$ cat config.mk
export PLATFORM = asap7
export DESIGN_NAME = uart_rx_os
export DESIGN_NICKNAME = d
export VERILOG_FILES = /design/src/rtl/uart_pkg.sv /design/src/rtl/uart_baud_tick.sv /design/src/rtl/uart_rx_os.sv
export SDC_FILE = /design/constraint.sdc
export NUM_CORES = 1
export LEC_CHECK = 0
export ABC_AREA = 1
export BUFFER_PORTS_ARGS = -buffer_cell BUFx2_ASAP7_75t_R
export CAP_MARGIN = 20
export CORE_MARGIN = 1.5
export CORE_UTILIZATION = 40
export CORNER = TC
export CTS_BUF_LIST = BUFx8_ASAP7_75t_R
export DETAILED_ROUTE_END_ITERATION = 12
export GPL_ROUTABILITY_DRIVEN = 0
export GPL_TIMING_DRIVEN = 0
export PLACE_DENSITY_LB_ADDON = 0.3
export REMOVE_ABC_BUFFERS = 1
export SYNTH_ARGS = -nofsm -noshare
export SYNTH_HDL_FRONTEND = slang
export SYNTH_SLANG_ARGS = --single-unit
$ cat constraint.sdc
# times in ps, capacitances in fF
create_clock -name clk -period 381 [get_ports clk]
set_input_delay 57.15 -clock clk [delete_from_list [all_inputs] [get_ports clk]]
set_output_delay 57.15 -clock clk [all_outputs]
set_load 1 [all_outputs]
$ cat src/rtl/uart_pkg.sv
// ============================================================================
// Module  : uart_pkg
// Brief   : Shared receiver/transmitter state codes, parity modes and vote helper.
// Revision: 1.0  initial release
// ============================================================================
`default_nettype none

package uart_pkg;

  localparam logic [2:0] S_IDLE   = 3'd0;
  localparam logic [2:0] S_START  = 3'd1;
  localparam logic [2:0] S_DATA   = 3'd2;
  localparam logic [2:0] S_PARITY = 3'd3;
  localparam logic [2:0] S_STOP   = 3'd4;
  localparam logic [2:0] S_BREAK  = 3'd5;

  localparam int PARITY_NONE = 0;
  localparam int PARITY_EVEN = 1;
  localparam int PARITY_ODD  = 2;

  function automatic logic maj3(input logic a, input logic b, input logic c);
    return (a & b) | (a & c) | (b & c);
  endfunction

endpackage

`default_nettype wire

$ cat src/rtl/uart_baud_tick.sv
// ============================================================================
// Module  : uart_baud_tick
// Brief   : Oversample tick generator; restart re-phases the divider to an edge.
// Revision: 1.0  initial release
// ============================================================================
`default_nettype none

module uart_baud_tick #(
  parameter int CLK_FREQ   = 100_000_000,
  parameter int BAUDRATE   = 115200,
  parameter int OVERSAMPLE = 16
) (
  input  logic clk,
  input  logic rstb,
  input  logic restart,
  output logic tick
);

  localparam int c_div = (CLK_FREQ + (BAUDRATE * OVERSAMPLE) / 2) / (BAUDRATE * OVERSAMPLE);
  localparam int c_cw  = (c_div < 2) ? 1 : $clog2(c_div + 1);
  localparam logic [c_cw-1:0] c_last = c_cw'(c_div - 1);

  logic [c_cw-1:0] r_cnt;

  always_ff @(posedge clk) begin
    if (!rstb) begin
      r_cnt <= '0;
    end else if (restart || (r_cnt == c_last)) begin
      r_cnt <= '0;
    end else begin
      r_cnt <= r_cnt + c_cw'(1);
    end
  end

  assign tick = (r_cnt == c_last);

endmodule

`default_nettype wire

$ cat src/rtl/uart_rx_os.sv
// ============================================================================
// Module  : uart_rx_os
// Brief   : Oversampling UART receiver, 3-sample mid-bit vote, valid/ready out.
//           Define UART_RX_BREAK_DET_EN to enable line-break detection.
// Revision: 1.0  initial release
// ============================================================================
`default_nettype none

module uart_rx_os
  import uart_pkg::*;
#(
  parameter int CLK_FREQ    = 100_000_000,
  parameter int BAUDRATE    = 115200,
  parameter int OVERSAMPLE  = 16,
  parameter int BITLEN      = 8,
  parameter int PARITY      = 0,
  parameter int STOPBITS    = 1,
  parameter int SYNC_STAGES = 2
) (
  input  logic              clk,
  input  logic              rstb,
  input  logic              rx,
  output logic [BITLEN-1:0] data_out,
  output logic              data_valid,
  input  logic              data_ready,
  output logic              parity_err,
  output logic              frame_err,
  output logic              overrun,
  output logic              break_det
);

  localparam int c_osw = $clog2(OVERSAMPLE);
  localparam int c_bw  = $clog2(BITLEN + 1);
  localparam logic [c_osw-1:0] c_smp0     = c_osw'(OVERSAMPLE / 2 - 1);
  localparam logic [c_osw-1:0] c_smp1     = c_osw'(OVERSAMPLE / 2);
  localparam logic [c_osw-1:0] c_vote     = c_osw'(OVERSAMPLE / 2 + 1);
  localparam logic [c_osw-1:0] c_os_last  = c_osw'(OVERSAMPLE - 1);
  localparam logic [c_bw-1:0]  c_bit_last = c_bw'(BITLEN - 1);
  localparam logic [c_bw-1:0]  c_stop_last = c_bw'(STOPBITS - 1);

  logic [SYNC_STAGES-1:0] r_sync;
  logic                   w_rx;
  logic [2:0]             r_state;
  logic                   w_restart;
  logic                   w_tick;
  logic                   w_at_vote;
  logic                   w_at_last;
  logic                   w_vote;
  logic [c_osw-1:0]       r_os_cnt;
  logic [c_bw-1:0]        r_bit_idx;
  logic [1:0]             r_smp;
  logic [BITLEN-1:0]      r_shift;
  logic                   r_par_bit;
  logic                   r_ferr_acc;
  logic                   w_ferr_now;
  logic                   w_perr;
  logic                   w_last_stop;
  logic                   w_is_break;
  logic                   w_done;
  logic                   w_accept;
  logic [BITLEN-1:0]      r_data_out;
  logic                   r_data_valid;
  logic                   r_parity_err;
  logic                   r_frame_err;
  logic                   r_overrun;

  always_ff @(posedge clk) begin
    if (!rstb) begin
      r_sync <= '1;
    end else begin
      r_sync <= {r_sync[SYNC_STAGES-2:0], rx};
    end
  end

  assign w_rx      = r_sync[SYNC_STAGES-1];
  assign w_restart = (r_state == S_IDLE) && !w_rx;

  uart_baud_tick #(
    .CLK_FREQ   (CLK_FREQ),
    .BAUDRATE   (BAUDRATE),
    .OVERSAMPLE (OVERSAMPLE)
  ) u_baud_tick (
    .clk     (clk),
    .rstb    (rstb),
    .restart (w_restart),
    .tick    (w_tick)
  );

  assign w_at_vote   = w_tick && (r_os_cnt == c_vote);
  assign w_at_last   = w_tick && (r_os_cnt == c_os_last);
  assign w_vote      = maj3(r_smp[0], r_smp[1], w_rx);
  assign w_ferr_now  = r_ferr_acc | ~w_vote;
  assign w_last_stop = (r_state == S_STOP) && w_at_vote && (r_bit_idx == c_stop_last);

  always_comb begin
    w_perr = 1'b0;
    if (PARITY == PARITY_EVEN) begin
      w_perr = ^{r_shift, r_par_bit};
    end else if (PARITY == PARITY_ODD) begin
      w_perr = ~^{r_shift, r_par_bit};
    end
  end

`ifdef UART_RX_BREAK_DET_EN
  // r_zero: parity and earlier stop votes were all 0 in the current frame.
  logic r_zero;
  logic r_break_det;
  assign w_is_break = r_zero && (r_shift == '0) && !w_vote;
  assign break_det  = r_break_det;
`else
  assign w_is_break = 1'b0;
  assign break_det  = 1'b0;
`endif

  assign w_done = w_last_stop && !w_is_break;

  // Sample counter runs only inside a frame; first two vote samples are latched.
  always_ff @(posedge clk) begin
    if (!rstb) begin
      r_os_cnt <= '0;
      r_smp    <= '0;
    end else if (r_state == S_IDLE) begin
      r_os_cnt <= '0;
    end else if (w_tick) begin
      if (r_os_cnt == c_smp0) r_smp[0] <= w_rx;
      if (r_os_cnt == c_smp1) r_smp[1] <= w_rx;
      r_os_cnt <= (r_os_cnt == c_os_last) ? '0 : r_os_cnt + c_osw'(1);
    end
  end

  always_ff @(posedge clk) begin
    if (!rstb) begin
      r_state    <= S_IDLE;
      r_bit_idx  <= '0;
      r_shift    <= '0;
      r_par_bit  <= 1'b0;
      r_ferr_acc <= 1'b0;
`ifdef UART_RX_BREAK_DET_EN
      r_zero      <= 1'b1;
      r_break_det <= 1'b0;
`endif
    end else begin
`ifdef UART_RX_BREAK_DET_EN
      r_break_det <= 1'b0;
`endif
      case (r_state)
        S_IDLE: begin
          if (!w_rx) begin
            r_state    <= S_START;
            r_bit_idx  <= '0;
            r_ferr_acc <= 1'b0;
`ifdef UART_RX_BREAK_DET_EN
            r_zero     <= 1'b1;
`endif
          end
        end
        S_START: begin
          if (w_at_vote && w_vote) begin
            r_state <= S_IDLE;
          end else if (w_at_last) begin
            r_state <= S_DATA;
          end
        end
        S_DATA: begin
          if (w_at_vote) r_shift <= {w_vote, r_shift[BITLEN-1:1]};
          if (w_at_last) begin
            if (r_bit_idx == c_bit_last) begin
              r_bit_idx <= '0;
              r_state   <= (PARITY == PARITY_NONE) ? S_STOP : S_PARITY;
            end else begin
              r_bit_idx <= r_bit_idx + c_bw'(1);
            end
          end
        end
        S_PARITY: begin
          if (w_at_vote) begin
            r_par_bit <= w_vote;
`ifdef UART_RX_BREAK_DET_EN
            r_zero    <= r_zero & ~w_vote;
`endif
          end
          if (w_at_last) r_state <= S_STOP;
        end
        S_STOP: begin
          // Leave right after the last stop vote so a following start edge is caught.
          if (w_at_vote) begin
            r_ferr_acc <= w_ferr_now;
`ifdef UART_RX_BREAK_DET_EN
            r_zero     <= r_zero & ~w_vote;
`endif
            if (r_bit_idx == c_stop_last) begin
`ifdef UART_RX_BREAK_DET_EN
              if (w_is_break) begin
                r_state     <= S_BREAK;
                r_break_det <= 1'b1;
              end else
`endif
              r_state <= S_IDLE;
            end
          end else if (w_at_last) begin
            r_bit_idx <= r_bit_idx + c_bw'(1);
          end
        end
`ifdef UART_RX_BREAK_DET_EN
        S_BREAK: begin
          if (w_rx) r_state <= S_IDLE;
        end
`endif
        default: r_state <= S_IDLE;
      endcase
    end
  end

  assign w_accept = r_data_valid && data_ready;

  // A completion coinciding with an accept replaces the word without overrun.
  always_ff @(posedge clk) begin
    if (!rstb) begin
      r_data_out   <= '0;
      r_data_valid <= 1'b0;
      r_parity_err <= 1'b0;
      r_frame_err  <= 1'b0;
      r_overrun    <= 1'b0;
    end else begin
      r_overrun <= 1'b0;
      if (w_done) begin
        if (!r_data_valid || w_accept) begin
          r_data_out   <= r_shift;
          r_parity_err <= w_perr;
          r_frame_err  <= w_ferr_now;
          r_data_valid <= 1'b1;
        end else begin
          r_overrun <= 1'b1;
        end
      end else if (w_accept) begin
        r_data_valid <= 1'b0;
      end
    end
  end

  assign data_out   = r_data_out;
  assign data_valid = r_data_valid;
  assign parity_err = r_parity_err;
  assign frame_err  = r_frame_err;
  assign overrun    = r_overrun;

endmodule

`default_nettype wire

==> After elaboration in Yosys (flattened, before gate mapping) <==
Cells that the tools add are included.
Widths: inputs -> output; s select.
{ "totals": {"word_cells": 95, "inputBits": 4, "output_inout_bits": 13, "register_bits": 41} }
{ "classes": {"n_addsub": 3, "eq_ne": 20, "reduce_logical": 27, "bitwise": 9, "n_mux": 23} }
{ "ops": {"columns": ["operator", "count"], "rows": [
  ["$mux 3", 8],
  ["$mux 4", 6],
  ["$pmux 3 s5", 1],
  ["$ne 2x2->1 const B", 7],
  ["$eq 4x4->1 const B", 3],
  ["$pmux 4 s3", 1],
  ["$reduce_and 3->1", 3],
  ["$add 4x1->4 const B", 2],
  ["$eq 4x3->1 const B", 2],
  ["$reduce_and 2->1", 4],
  ["$logic_and 1x1->1", 7],
  ["$reduce_and 7->1", 1],
  ["$add 6x1->6 const B", 1],
  ["$eq 3x2->1 const B", 2],
  ["$eq 6x6->1 const B", 1],
  ["$mux 1", 6],
  ["$reduce_and 5->1", 1],
  ["$logic_not 4->1", 1],
  ["$ne 2x1->1 const B", 2],
  ["$reduce_bool 2->1", 2],
  ["$reduce_or 2->1", 2],
  ["$and 1x1->1", 3],
  ["$eq 3x1->1 const B", 1],
  ["$eq 3x3->1 const B", 1],
  ["8 further kinds", 14]
]} }

==> Logic depth before layout (Yosys ltp) <==
Gate-level depths: netlist (run 1).
{ "logic_depth": {"ltp_word": 7, "depth_mapped": 10, "depth_no_buf": 10} }

==> Modules after synthesis <==
From an unflattened synthesis (run 1), not the netlist that was laid out.
{ "unflattened": {"hier_cells": 259, "area_unflattened_um2": 32.236} }
{ "modules_own_cells": {"columns": ["mod", "n_inst", "cells_each", "area_per_inst_um2"], "rows": [
  ["uart_rx_os", 1, 225, 27.658],
  ["uart_baud_tick", 1, 34, 4.578]
]} }

==> Worst setup path before layout (run 1) <==
OpenSTA, ideal clock, no wires.
{ "synth_path": {"path_kind": "register -> register", "from": "register r_os_cnt[0]", "to": "register r_data_out[4] (netlist: data_out[4])", "stages_incl_launch_ff": 10, "t_arrival_ps": 254.5, "n_path_buf": 1, "path_slack_ps": 105.8, "path_cell_list": "DFFHQNx1 INVx3 NAND2x1 NOR2x2 NAND3x1 NOR3x2 NAND2x2 BUFx6f OAI21x1 AOI21x1"} }
{ "synth_via": {"elab_chain_cells": 5} }
{ "synth_rtl": {"columns": ["item", "line_no", "source"], "rows": [
  ["from (decl)", "uart_rx_os.sv:49", "logic [c_osw-1:0] r_os_cnt;"],
  ["from (signal assigned)", "uart_rx_os.sv:127", "r_os_cnt <= (r_os_cnt == c_os_last) ? '0 : r_os_cnt + c_osw'(1);"],
  ["$eq 4x4->1", "uart_rx_os.sv:89", "assign w_at_vote = w_tick && (r_os_cnt == c_vote);"],
  ["$logic_and 1x1->1", "uart_rx_os.sv:89", null],
  ["$logic_and 1x1->1 (2 in a row)", "uart_rx_os.sv:93", "assign w_last_stop = (r_state == S_STOP) && w_at_vote && (r_bit_idx == c_stop_last);"],
  ["$reduce_and 2->1 (no line)", null, null],
  ["to (signal assigned)", "uart_rx_os.sv:228", "r_data_out <= r_shift;"],
  ["to (decl)", "uart_rx_os.sv:61", "logic [BITLEN-1:0] r_data_out;"]
]} }
Every way passes these cells.
A chain may end at the register's enable or synchronous reset.

==> Worst setup path after layout (run 1) <==
{ "layout_path": {"from": "register r_state[1]", "to": "register r_bit_idx[2]"} }
{ "layout_via": {"elab_chain_cells": 3, "word_cells_on_any_way": 10, "classes_between": "eq/ne (6); mux (1); reduce/logical (3)"} }
{ "layout_rtl": {"columns": ["item", "line_no", "source"], "rows": [
  ["from (decl)", "uart_rx_os.sv:43", "logic [2:0] r_state;"],
  ["from (signal assigned)", "uart_rx_os.sv:169", "r_state <= (PARITY == PARITY_NONE) ? S_STOP : S_PARITY;"],
  ["$eq 3x3->1, or another cell as far along", "uart_rx_os.sv:146", "case (r_state)"],
  ["$ne 2x2->1 (no line) or $reduce_bool 3->1 (tied branches)", null, null],
  ["$reduce_and 5->1 (no line)", null, null],
  ["to (signal assigned)", "uart_rx_os.sv:171", "r_bit_idx <= r_bit_idx + c_bw'(1);"],
  ["to (signal assigned)", "uart_rx_os.sv:201", "r_bit_idx <= r_bit_idx + c_bw'(1);"],
  ["to (decl)", "uart_rx_os.sv:50", "logic [c_bw-1:0] r_bit_idx;"]
]} }
Parallel ways exist; a longest one is shown, timed or not.

==> out/results.tsv, run 1 <==
stage	metric	value	unit
status	outcome	complete, no violations	
routing	WL/cell	1.33	µm
cts	CTS clk-pin slew, worst paths	17	ps
floorplanning	Die Area	142	µm²
grt	first-pass GRT wire length	788	µm
flow_run	max-cap violations	0	
floorplanning	Starting Density	41.4	%
grt	Total GRT Usage	4.25	%
power	leak pwr	31.3	nW
routing	DR DRC count	0	
routing	final wirelength	443	µm
routing	via count	1929	
final_layout	NumNets Final	271	
synth	Synth cell types	31	
synth	Syn Area/Cell	0.126	µm²
hold_path	Hold Crit Class	input pin to flip-flop	
final_layout	layout cell share with drive strength beyond 1	25.0	%
floorplanning	FP Rows	32	
floorplanning	core area	77.0	µm²
final_layout	post-route cell area	35.2	µm²
sta	relative slew slack	60.6	%
sta	RSZ-0062 raised after global routing	no	
sta	Hold Fails Final Rpt	0	
final_layout	Multi-input gate area	16.8	µm²
power	internal power	0.184	mW
worst_setup_path	reg2reg end	r_bit_idx[2]	
power	NetSw	0.0612	mW
sta	Max Freq	3.22	GHz
power	sequential power share	53.4	%
cts	Post-CTS Resized	0	
sta	Worst-Margin Slew	126	ps
placed_design	Final HPWL DP	343	µm
placed_design	Area after DPL	34.1	µm²
worst_setup_path	kind of critical path	flip-flop to flip-flop	
cts	Clock Tree Buf Depth	2	
power	P per Cell Area	6960	nW/µm²
grt	pin count of the biggest net entering global routing	25	
sta	# setup viols final	0	
cts	Clk Latency, worst-skew pair	49	ps
worst_setup_path	Startpoint Class	flip-flop	
floorplanning	# IOs	17	
synth	Yosys reg bits	41	
power	Sw Share	24.9	%
synth	share of the yosys chip area belonging to registers	37.5	%
sta	crit path time final	311	ps
sta	setup TNS	0	ps
synth	Synth Warn #	1	
cts	H-tree depth	2	
worst_setup_path	Critical Path RT	414	ps
sta	fin crit share	81.6	%
final_layout	fin cells	332	
power	VDD IR-drop max	0.00201	V
floorplanning	Die Height	11.9	µm
power	combinational fraction of design power	7.0	%
final_layout	fillers	413	
routing	Initial DRC Count	53	
worst_setup_path	RR Startpoint	r_state[1]	
placed_design	port buffer count	14	
grt	vias in the first global route	1826	
synth	Post-Synthesis Cell Area	31.9	µm²
hold_path	HP Start	rx	
routing	DR pass1 iterations	3	
final_layout	Seq. cell area	12.0	µm²
cts	clock root buffer	BUFx8	
final_layout	antenna cells	0	
worst_setup_path	Worst Reg2Reg Path Length in Cells	6	
sta	Worst Hold Margin	31.3	ps
final_layout	Syn-to-layout area delta	10.6	%
final_layout	most frequent cells in the layout	INVx1 (42), DFFHQNx1 (41), NAND2x1 (24), AOI21x1 (24)	
hold_path	Hold Path End	r_sync[0]	
worst_setup_path	reg2reg setup slack	70	ps
worst_setup_path	Worst Path Max Fanout	8	
sta	Final Max Slew Viols	0	
sta	Final Skew	2.67	ps
placed_design	placed insts	324	
cts	cts hold-fix bufs	0	
synth	Synth Instances	252	
cts	Num CTS Buffers	5	
worst_setup_path	crit path capture type	flip-flop	
routing	via/cell ratio	5.81	
worst_setup_path	Worst EP arrival	343	ps
cts	clock tree sinks	41	
grt	GR Overflow Total	0	
final_layout	commonest non-fill, non-tap cell in the layout	INVx1	
power	Clk pwr share	39.6	%
floorplanning	die width	11.9	µm
routing	Routed Antenna Nets	0	
cts	number of setup buffers added after CTS	0	
cts	CTS tree	built	
hold_path	hold depth	2	
[worst max-delay path: stages, from the launching register on]
cell	delay, ps
DFFHQNx1	75
INVx4	17
OR3x1	64
INVx5	17
AOI211x1	62
AO21x1	44
AOI21x1	13
[kinds of logic after synthesis]
family | Yosys count | synth area share (%)
AOI/OAI and AO/OA | 67 | 23.9
and+or+nand+nor | 87 | 28.8
buffers and inverters | 56 | 9.57
other | 1 | 0.137
DFF | 41 | 37.5
[flip-flops by register name, summed over array words and instances (netlist names)]
register / flops
data_out: 8
r_shift: 8
u_baud_tick.r_cnt: 6
r_bit_idx: 4
r_os_cnt: 4
r_state: 3
r_smp: 2
r_sync: 2
data_valid: 1
frame_err: 1
overrun: 1
r_ferr_acc: 1
[per-layer routing]
| metal | vias to the layer above | track usage, % | wire length (µm) |
|---|---|---|---|
| M1 | 835 | - | - |
| M2 | 1042 | 10.7 | 211 |
| M3 | 41 | 7.51 | 198 |
| M4 | 11 | 1.35 | 21 |
| M5 | 0 | 1.16 | 11 |
| M6 | 0 | 0 | 0 |
| M7 | - | 0 | 0 |
[through the flow]
step           worst slack [ps]  total power, mW  utilization, %
2_1_floorplan              91.1            0.149               -
3_3_place_gp               75.0            0.153            44.3
3_5_place_dp               73.0            0.153            44.3
4_1_cts                    69.3            0.247            45.8
5_1_grt                    57.3            0.252            45.8
6_report                   70.2            0.245            45.8
[cells in the mapped netlist]
cell,number,area (µm²)
NAND2x2,4,0.583
AOI21x1,24,2.80
OAI21x1,13,1.52
AO21x1,9,0.787
AND3x1,14,1.22
INVx5,1,0.102
NOR2x2,3,0.437
DFFHQNx1,41,12.0
NAND3x1,9,1.44
BUFx6f,2,0.292
NAND3x2,1,0.292
BUFx2,3,0.219
INVx4,1,0.0875
NOR3x2,1,0.292
OA21x2,9,0.919
AND4x1,2,0.204
INVx1,42,1.84
OR3x1,2,0.175
OR2x2,1,0.0875
NOR3x1,1,0.160
BUFx4,1,0.102
INVx3,2,0.146
OA211x2,8,0.933
NAND2x1,24,2.10
AOI22x1,1,0.146
AND2x2,11,0.962
INVx2,3,0.175
TIELOx1,1,0.0437
AOI211x1,3,0.525
NOR2x1,14,1.22
BUFx3,1,0.0875
[final cells by class]
cell class / instances / area share (%)
clock buffers: 5 / 2.48
tie cells: 2 / 0.248
flip-flops and latches: 41 / 33.9
repair buffers: 14 / 2.90
well taps: 64 / 5.30
inverters: 49 / 6.66
clock inverters: 3 / 0.745
multi-input cells: 154 / 47.7
[worst max path at each step]
stage          startpoint            to  slack, ps  cells past startpoint
2_1_floorplan  r_state[1]  r_bit_idx[0]         91                      6
3_3_place_gp   r_state[1]  r_bit_idx[0]         75                      6
3_5_place_dp   r_state[1]  r_bit_idx[0]         73                      6
4_1_cts        r_state[1]  r_bit_idx[2]         69                      6
5_1_grt        r_state[1]  r_bit_idx[3]         57                      6
6_report       r_state[1]  r_bit_idx[2]         70                      6
[power groups by stage]
stage / Sequential (mW) / Combinational (mW) / Clock, mW
2_1_floorplan: 0.135 / 0.0141 / 0
3_3_place_gp: 0.135 / 0.0172 / 0
3_5_place_dp: 0.135 / 0.0174 / 0
4_1_cts: 0.131 / 0.0174 / 0.0984
5_1_grt: 0.131 / 0.0184 / 0.103
6_report: 0.131 / 0.0172 / 0.0971
Power figures use the tool's default switching activity.
==> inputs of run 2 (changes only) <==
==> constraint.sdc (replaced) <==
# times in ps, capacitances in fF
create_clock -name clk -period 295 [get_ports clk]
set_input_delay 44.25 -clock clk [delete_from_list [all_inputs] [get_ports clk]]
set_output_delay 44.25 -clock clk [all_outputs]
set_load 1 [all_outputs]
==> run 2 against run 1 <==
Design area is 2.3% higher; global-route usage hardly changed; highest routed layer unchanged; critical path type unchanged; clock skew is 0.11 ps higher; register-to-register slack worse by 57 ps; clock power is 30% higher; combinational power is 36% higher; worst hold slack worse by 13 ps; routed wire length is 0.90% higher; sequential share of layout area is 0.76 points lower.
==> out/results.tsv, run 2 (synthesis results as in run 1) <==
stage	metric	value	unit	change
status	outcome	complete, no violations		
worst_setup_path	WP buf/inv	2		unchanged
floorplanning	# IOs	17		unchanged
final_layout	fillers	411		-0.48%
cts	CTS tree	built		
sta	Max Freq	3.55	GHz	+10%
worst_setup_path	slowest CP cell	DFFHQNx1		
routing	DR DRC count	0		unchanged
floorplanning	Starting Density	41.4	%	unchanged
final_layout	post-route cell area	36.0	µm²	+2.3%
power	combinational fraction of design power	7.3	%	+0.3 points
floorplanning	FP Rows	32		unchanged
floorplanning	Die Height	11.9	µm	unchanged
final_layout	antenna cells	0		unchanged
worst_setup_path	cell family with most CP delay	simple AND/OR/NAND/NOR gates		
power	leak pwr	33.0	nW	+5.3%
cts	clock tree sinks	41		unchanged
final_layout	post-layout util	46.8	%	+1.0 points
cts	H-tree depth	2		unchanged
power	Clk pwr share	39.6	%	about the same
power	VDD IR-drop max	0.00262	V	+30%
placed_design	port buffer count	14		unchanged
placed_design	placed insts	324		unchanged
power	NetSw	0.0798	mW	+30%
sta	Worst-Margin Slew	124	ps	-1.49 ps
worst_setup_path	reg2reg setup slack	13	ps	-57 ps
placed_design	DP Worst Slack	-13.0	ps	-86.0 ps
power	sequential power share	53.1	%	-0.3 points
placed_design	Area after DPL	34.1	µm²	unchanged
cts	Clock Tree Buf Depth	2		unchanged
routing	WL/cell	1.32	µm	-0.89%
sta	RSZ-0062 raised after global routing	no		
worst_setup_path	Worst Path Max Fanout	8		unchanged
worst_setup_path	reg2reg end	r_bit_idx[2]		
routing	DR pass1 iterations	3		unchanged
grt	vias in the first global route	1840		+0.77%
cts	clock root buffer	BUFx8		
power	Power, Total	0.318	mW	+30%
sta	relative slew slack	61.1	%	+0.47 points
final_layout	Seq. cell area	12.0	µm²	unchanged
sta	crit path time final	282	ps	-29.3 ps
sta	Final Max Slew Viols	0		unchanged
worst_setup_path	CP Capture Point	r_bit_idx[2]		
worst_setup_path	crit path capture type	flip-flop		
cts	Num CTS Buffers	5		unchanged
worst_setup_path	Critical Path RT	328	ps	-86 ps
worst_setup_path	worst-path cell chain	INVx4 -> OR3x2 -> AND2x2 -> INVx1 -> NAND2x2 -> AO21x1 -> AOI21x1		
routing	DR WL M4	21	µm	unchanged
worst_setup_path	RR Startpoint	r_state[1]		
worst_setup_path	Startpoint Class	flip-flop		
floorplanning	die width	11.9	µm	unchanged
routing	via/cell ratio	5.76		-0.81%
sta	fin crit share	95.4	%	+14 points
hold_path	Hold Crit Class	input pin to flip-flop		
final_layout	commonest non-fill, non-tap cell in the layout	INVx1		
final_layout	NumNets Final	277		+2.2%
routing	final wirelength	447	µm	+0.90%
final_layout	fin cells	338		+1.8%
floorplanning	core area	77.0	µm²	unchanged
cts	Clk Latency, worst-skew pair	49	ps	about the same
sta	# setup viols final	0		unchanged
worst_setup_path	Worst EP arrival	314	ps	-29 ps
sta	Final WS setup	13.5	ps	-56.7 ps
worst_setup_path	WP depth	7		+1
final_layout	Multi-input gate area	17.0	µm²	+0.95%
final_layout	layout cell share with drive strength beyond 1	27.7	%	+2.7 points
routing	Detail Route M3 WL	204	µm	+3.0%
placed_design	Final HPWL DP	343	µm	unchanged
power	P per Cell Area	8840	nW/µm²	+27%
routing	Initial DRC Count	49		-7.5%
grt	pin count of the biggest net entering global routing	25		unchanged
routing	M2 wire length	210	µm	-0.47%
flow_run	max-cap violations	0		unchanged
worst_setup_path	kind of critical path	flip-flop to flip-flop		
power	Sw Share	25.1	%	+0.12 points
worst_setup_path	Worst Reg2Reg Path Length in Cells	7		+1
sta	Final Skew	2.78	ps	+0.112 ps
sta	setup TNS	0	ps	unchanged
floorplanning	Die Area	142	µm²	unchanged
grt	Total GRT Usage	4.29	%	+0.040 points
worst_setup_path	slowest cell delay on critical path	75	ps	about the same
final_layout	most frequent cells in the layout	INVx1 (42), DFFHQNx1 (41), NAND2x1 (24), AOI21x1 (24)		
sta	Hold Fails Final Rpt	0		unchanged
cts	CTS clk-pin slew, worst paths	17	ps	about the same
routing	via count	1948		+0.98%
worst_setup_path	crit path from	r_state[1]		
power	internal power	0.239	mW	+30%
routing	Routed Antenna Nets	0		unchanged
grt	GR Overflow Total	0		unchanged
sta	Worst Hold Margin	18.3	ps	-13.0 ps
grt	first-pass GRT wire length	795	µm	+0.89%
final_layout	Syn-to-layout area delta	13.1	%	
-- run 2: cell count changes in the layout (fill, tap and decap cells not counted) --
cell     delta
BUFx3       +4
OR3x2       +1
NAND3x1     -1
BUFx6f      +2
NAND3x2     +1
OR3x1       -1
AND3x2      +1
AND3x1      -1
-- run 2: worst min path at each step --
stage	startpoint	end	slack, ps	cells past startpoint
3_3_place_gp	r_sync[0]	r_sync[1]	46	1
4_1_cts	rx	r_sync[0]	18	2
5_1_grt	rx	r_sync[0]	18	2
3_5_place_dp	r_sync[0]	r_sync[1]	47	1
6_report	rx	r_sync[0]	18	2
2_1_floorplan	rstb	r_sync[1]	39	1
-- run 2: power by group through the flow --
stage / clock network, mW / registers [mW] / logic, mW
floorplan: 0 / 0.175 / 0.0182
global placement: 0 / 0.175 / 0.0222
detailed placement: 0 / 0.175 / 0.0224
CTS: 0.127 / 0.169 / 0.0236
global route: 0.133 / 0.169 / 0.0250
finish: 0.126 / 0.169 / 0.0234
-- run 2: layer usage --
layer | vias to the layer above | track usage [%] | part of all wire [%]
M4 | 9 | 1.35 | 4.7
M3 | 40 | 7.67 | 46
M2 | 1053 | 10.7 | 47
M5 | 0 | 1.19 | 2.5
M1 | 846 | - | -
M7 | - | 0 | 0
M6 | 0 | 0 | 0
-- run 2: cell type report --
class                      instances  share of cell area [%]
clock inverter                     3                   0.728
tap                               64                    5.18
multi-input combinational        154                    47.1
sequential                        41                    33.2
clock buffer                       5                    2.43
inverter                          49                    6.52
tie                                2                   0.243
timing repair buffer              20                    4.61
-- run 2: what timing repair did --
item,4_1_cts,5_1_grt
gates resized for setup,1,2
setup buffers,6,0
hold buffers,0,0
pin swaps,1,0
setup endpoints to repair,13,5
==> inputs of run 3 (changes only) <==
--- a/config.mk
+++ b/config.mk
@@ -9,7 +9,7 @@
 export BUFFER_PORTS_ARGS = -buffer_cell BUFx2_ASAP7_75t_R
 export CAP_MARGIN = 20
 export CORE_MARGIN = 1.5
-export CORE_UTILIZATION = 40
+export CORE_UTILIZATION = 25
 export CORNER = TC
 export CTS_BUF_LIST = BUFx8_ASAP7_75t_R
 export DETAILED_ROUTE_END_ITERATION = 12
==> run 3 against run 2 <==
Worst hold slack better by 1.2 ps; die area up 44%; non-clock buffer count unchanged; global-route usage down 1.4 points; cell count up 5.0%; total power down 3.3%; sequential share of layout area down 0.36 points; combinational power about the same; core utilization down 18 points; sequential cell count unchanged; critical path depth unchanged; clock skew down 0.29 ps; critical endpoint is now r_bit_idx[3].
==> out/results.tsv, run 3 (synthesis results as in run 1) <==
stage	metric	value	unit	change
sta	Hold Fails Final Rpt	0		unchanged
flow_run	max-cap violations	0		unchanged
cts	Clk Latency, worst-skew pair	48	ps	about the same
grt	vias in the first global route	1853		+0.71%
cts	Clock Tree Buf Depth	2		unchanged
sta	relative slew slack	60.2	%	-0.94 points
cts	clock root buffer	BUFx8		
routing	DR DRC count	0		unchanged
worst_setup_path	kind of critical path	flip-flop to flip-flop		
worst_setup_path	Startpoint Class	flip-flop		
final_layout	NumNets Final	277		unchanged
floorplanning	FP Rows	41		+28%
cts	CTS clk-pin slew, worst paths	16	ps	about the same
sta	Worst-Margin Slew	127	ps	+3.00 ps
final_layout	commonest non-fill, non-tap cell in the layout	INVx1		
power	VDD IR-drop max	0.00564	V	+120%
power	P per Cell Area	8450	nW/µm²	-4.3%
placed_design	DP Worst Slack	-12.2	ps	+0.784 ps
floorplanning	Starting Density	25.6	%	-16 points
placed_design	port buffer count	14		unchanged
worst_setup_path	Critical Path RT	328	ps	about the same
final_layout	fillers	589		+43%
cts	H-tree depth	2		unchanged
cts	CTS tree	built		
sta	# setup viols final	0		unchanged
routing	DR pass1 iterations	4		+1
routing	Initial DRC Count	28		-43%
cts	clock tree sinks	41		unchanged
sta	Max Freq	3.57	GHz	+0.38%
worst_setup_path	crit path from	r_state[1]		
placed_design	Final HPWL DP	350	µm	+2.0%
grt	first-pass GRT wire length	818	µm	+2.9%
worst_setup_path	crit path capture type	flip-flop		
power	leak pwr	32.8	nW	-0.54%
grt	Total GRT Usage	2.93	%	-1.4 points
routing	Detail Route M3 WL	224	µm	+9.8%
hold_path	HP Start	rx		
worst_setup_path	Worst EP arrival	313	ps	about the same
grt	pin count of the biggest net entering global routing	25		unchanged
worst_setup_path	Worst Path Max Fanout	8		unchanged
routing	Routed Antenna Nets	0		unchanged
routing	M2 wire length	216	µm	+2.9%
grt	GR Overflow Total	0		unchanged
final_layout	Syn-to-layout area delta	14.3	%	
status	outcome	complete, no violations		
floorplanning	die width	14.3	µm	+20%
routing	DR WL M4	16	µm	-24%
routing	via/cell ratio	5.44		-5.7%
routing	WL/cell	1.32	µm	-0.53%
routing	final wirelength	467	µm	+4.5%
worst_setup_path	reg2reg setup slack	15	ps	about the same
sta	RSZ-0062 raised after global routing	no		
worst_setup_path	Worst Reg2Reg Path Length in Cells	7		unchanged
sta	fin crit share	95.1	%	-0.36 points
final_layout	most frequent cells in the layout	INVx1 (42), DFFHQNx1 (41), NAND2x1 (24), AOI21x1 (24)		
cts	Num CTS Buffers	5		unchanged
floorplanning	Die Height	14.3	µm	+20%
sta	Final WS setup	14.6	ps	+1.07 ps
hold_path	hold depth	2		unchanged
sta	crit path time final	280	ps	-1.07 ps
worst_setup_path	RR Startpoint	r_state[1]		
hold_path	Hold Crit Class	input pin to flip-flop		
sta	Final Skew	2.49	ps	-0.290 ps
sta	Final Max Slew Viols	0		unchanged
final_layout	layout cell share with drive strength beyond 1	27.5	%	-0.26 points
floorplanning	core area	124	µm²	+62%
floorplanning	# IOs	17		unchanged
final_layout	antenna cells	0		unchanged
floorplanning	Die Area	204	µm²	+44%
routing	via count	1930		-0.92%
sta	Worst Hold Margin	19.5	ps	+1.15 ps
[run 3: critical path, stage by stage (launching register included)]
cell      delay, ps
DFFHQNx1         76
INVx4            16
OR3x2            56
AND2x2           32
INVx1            19
NAND2x2          24
AO21x1           28
AOI21x1          12
[run 3: routing by layer]
layer | global-route usage (%) | part of all wire [%]
M7 | 0 | 0
M6 | 0 | 0
M5 | 0.767 | 1.9
M4 | 1.12 | 3.4
M3 | 5.57 | 48
M2 | 6.79 | 46
[run 3: path summary, 6_finish.rpt]
kind / endpoint
setup reg to reg: r_bit_idx[3]
setup / recovery: r_bit_idx[3]
hold / removal: r_sync[0]
hold reg to reg: r_sync[1]
[run 3: what timing repair did]
item                       CTS  global route
gates cloned                 0             0
setup endpoints to repair   13             5
setup buffers                6             0
pin swaps                    1             0
gates resized for setup      1             2
hold buffers                 0             0
[run 3: final cells by class]
type / count / area (µm²) / share of cell area, %
Multi-Input combinational cell: 154 / 17.0 / 46.6
Sequential cell: 41 / 12.0 / 32.8
Tap cell: 82 / 2.39 / 6.57
Inverter: 49 / 2.35 / 6.45
Timing Repair Buffer: 20 / 1.66 / 4.56
Clock buffer: 5 / 0.875 / 2.40
Clock inverter: 2 / 0.131 / 0.360
Tie cell: 2 / 0.0875 / 0.240
[run 3: power breakdown]
group | total (mW) | switching (mW) | internal, mW
clock network | 0.115 | 0.0548 | 0.0600
registers | 0.170 | 0.00221 | 0.167
logic | 0.0235 | 0.0149 | 0.00853
total | 0.308 | 0.0719 | 0.236
[run 3: metrics by stage]
stage	TNS [ps]	instance area, µm²	std cells	total power, mW	util [%]
2_1_floorplan	0	31.2	246	0.193	-
3_3_place_gp	-146	34.6	342	0.197	27.8
3_5_place_dp	-133	34.6	342	0.197	27.8
4_1_cts	0	36.3	355	0.312	29.2
5_1_grt	0	36.4	355	0.317	29.3
6_report	0	36.4	355	0.308	29.3
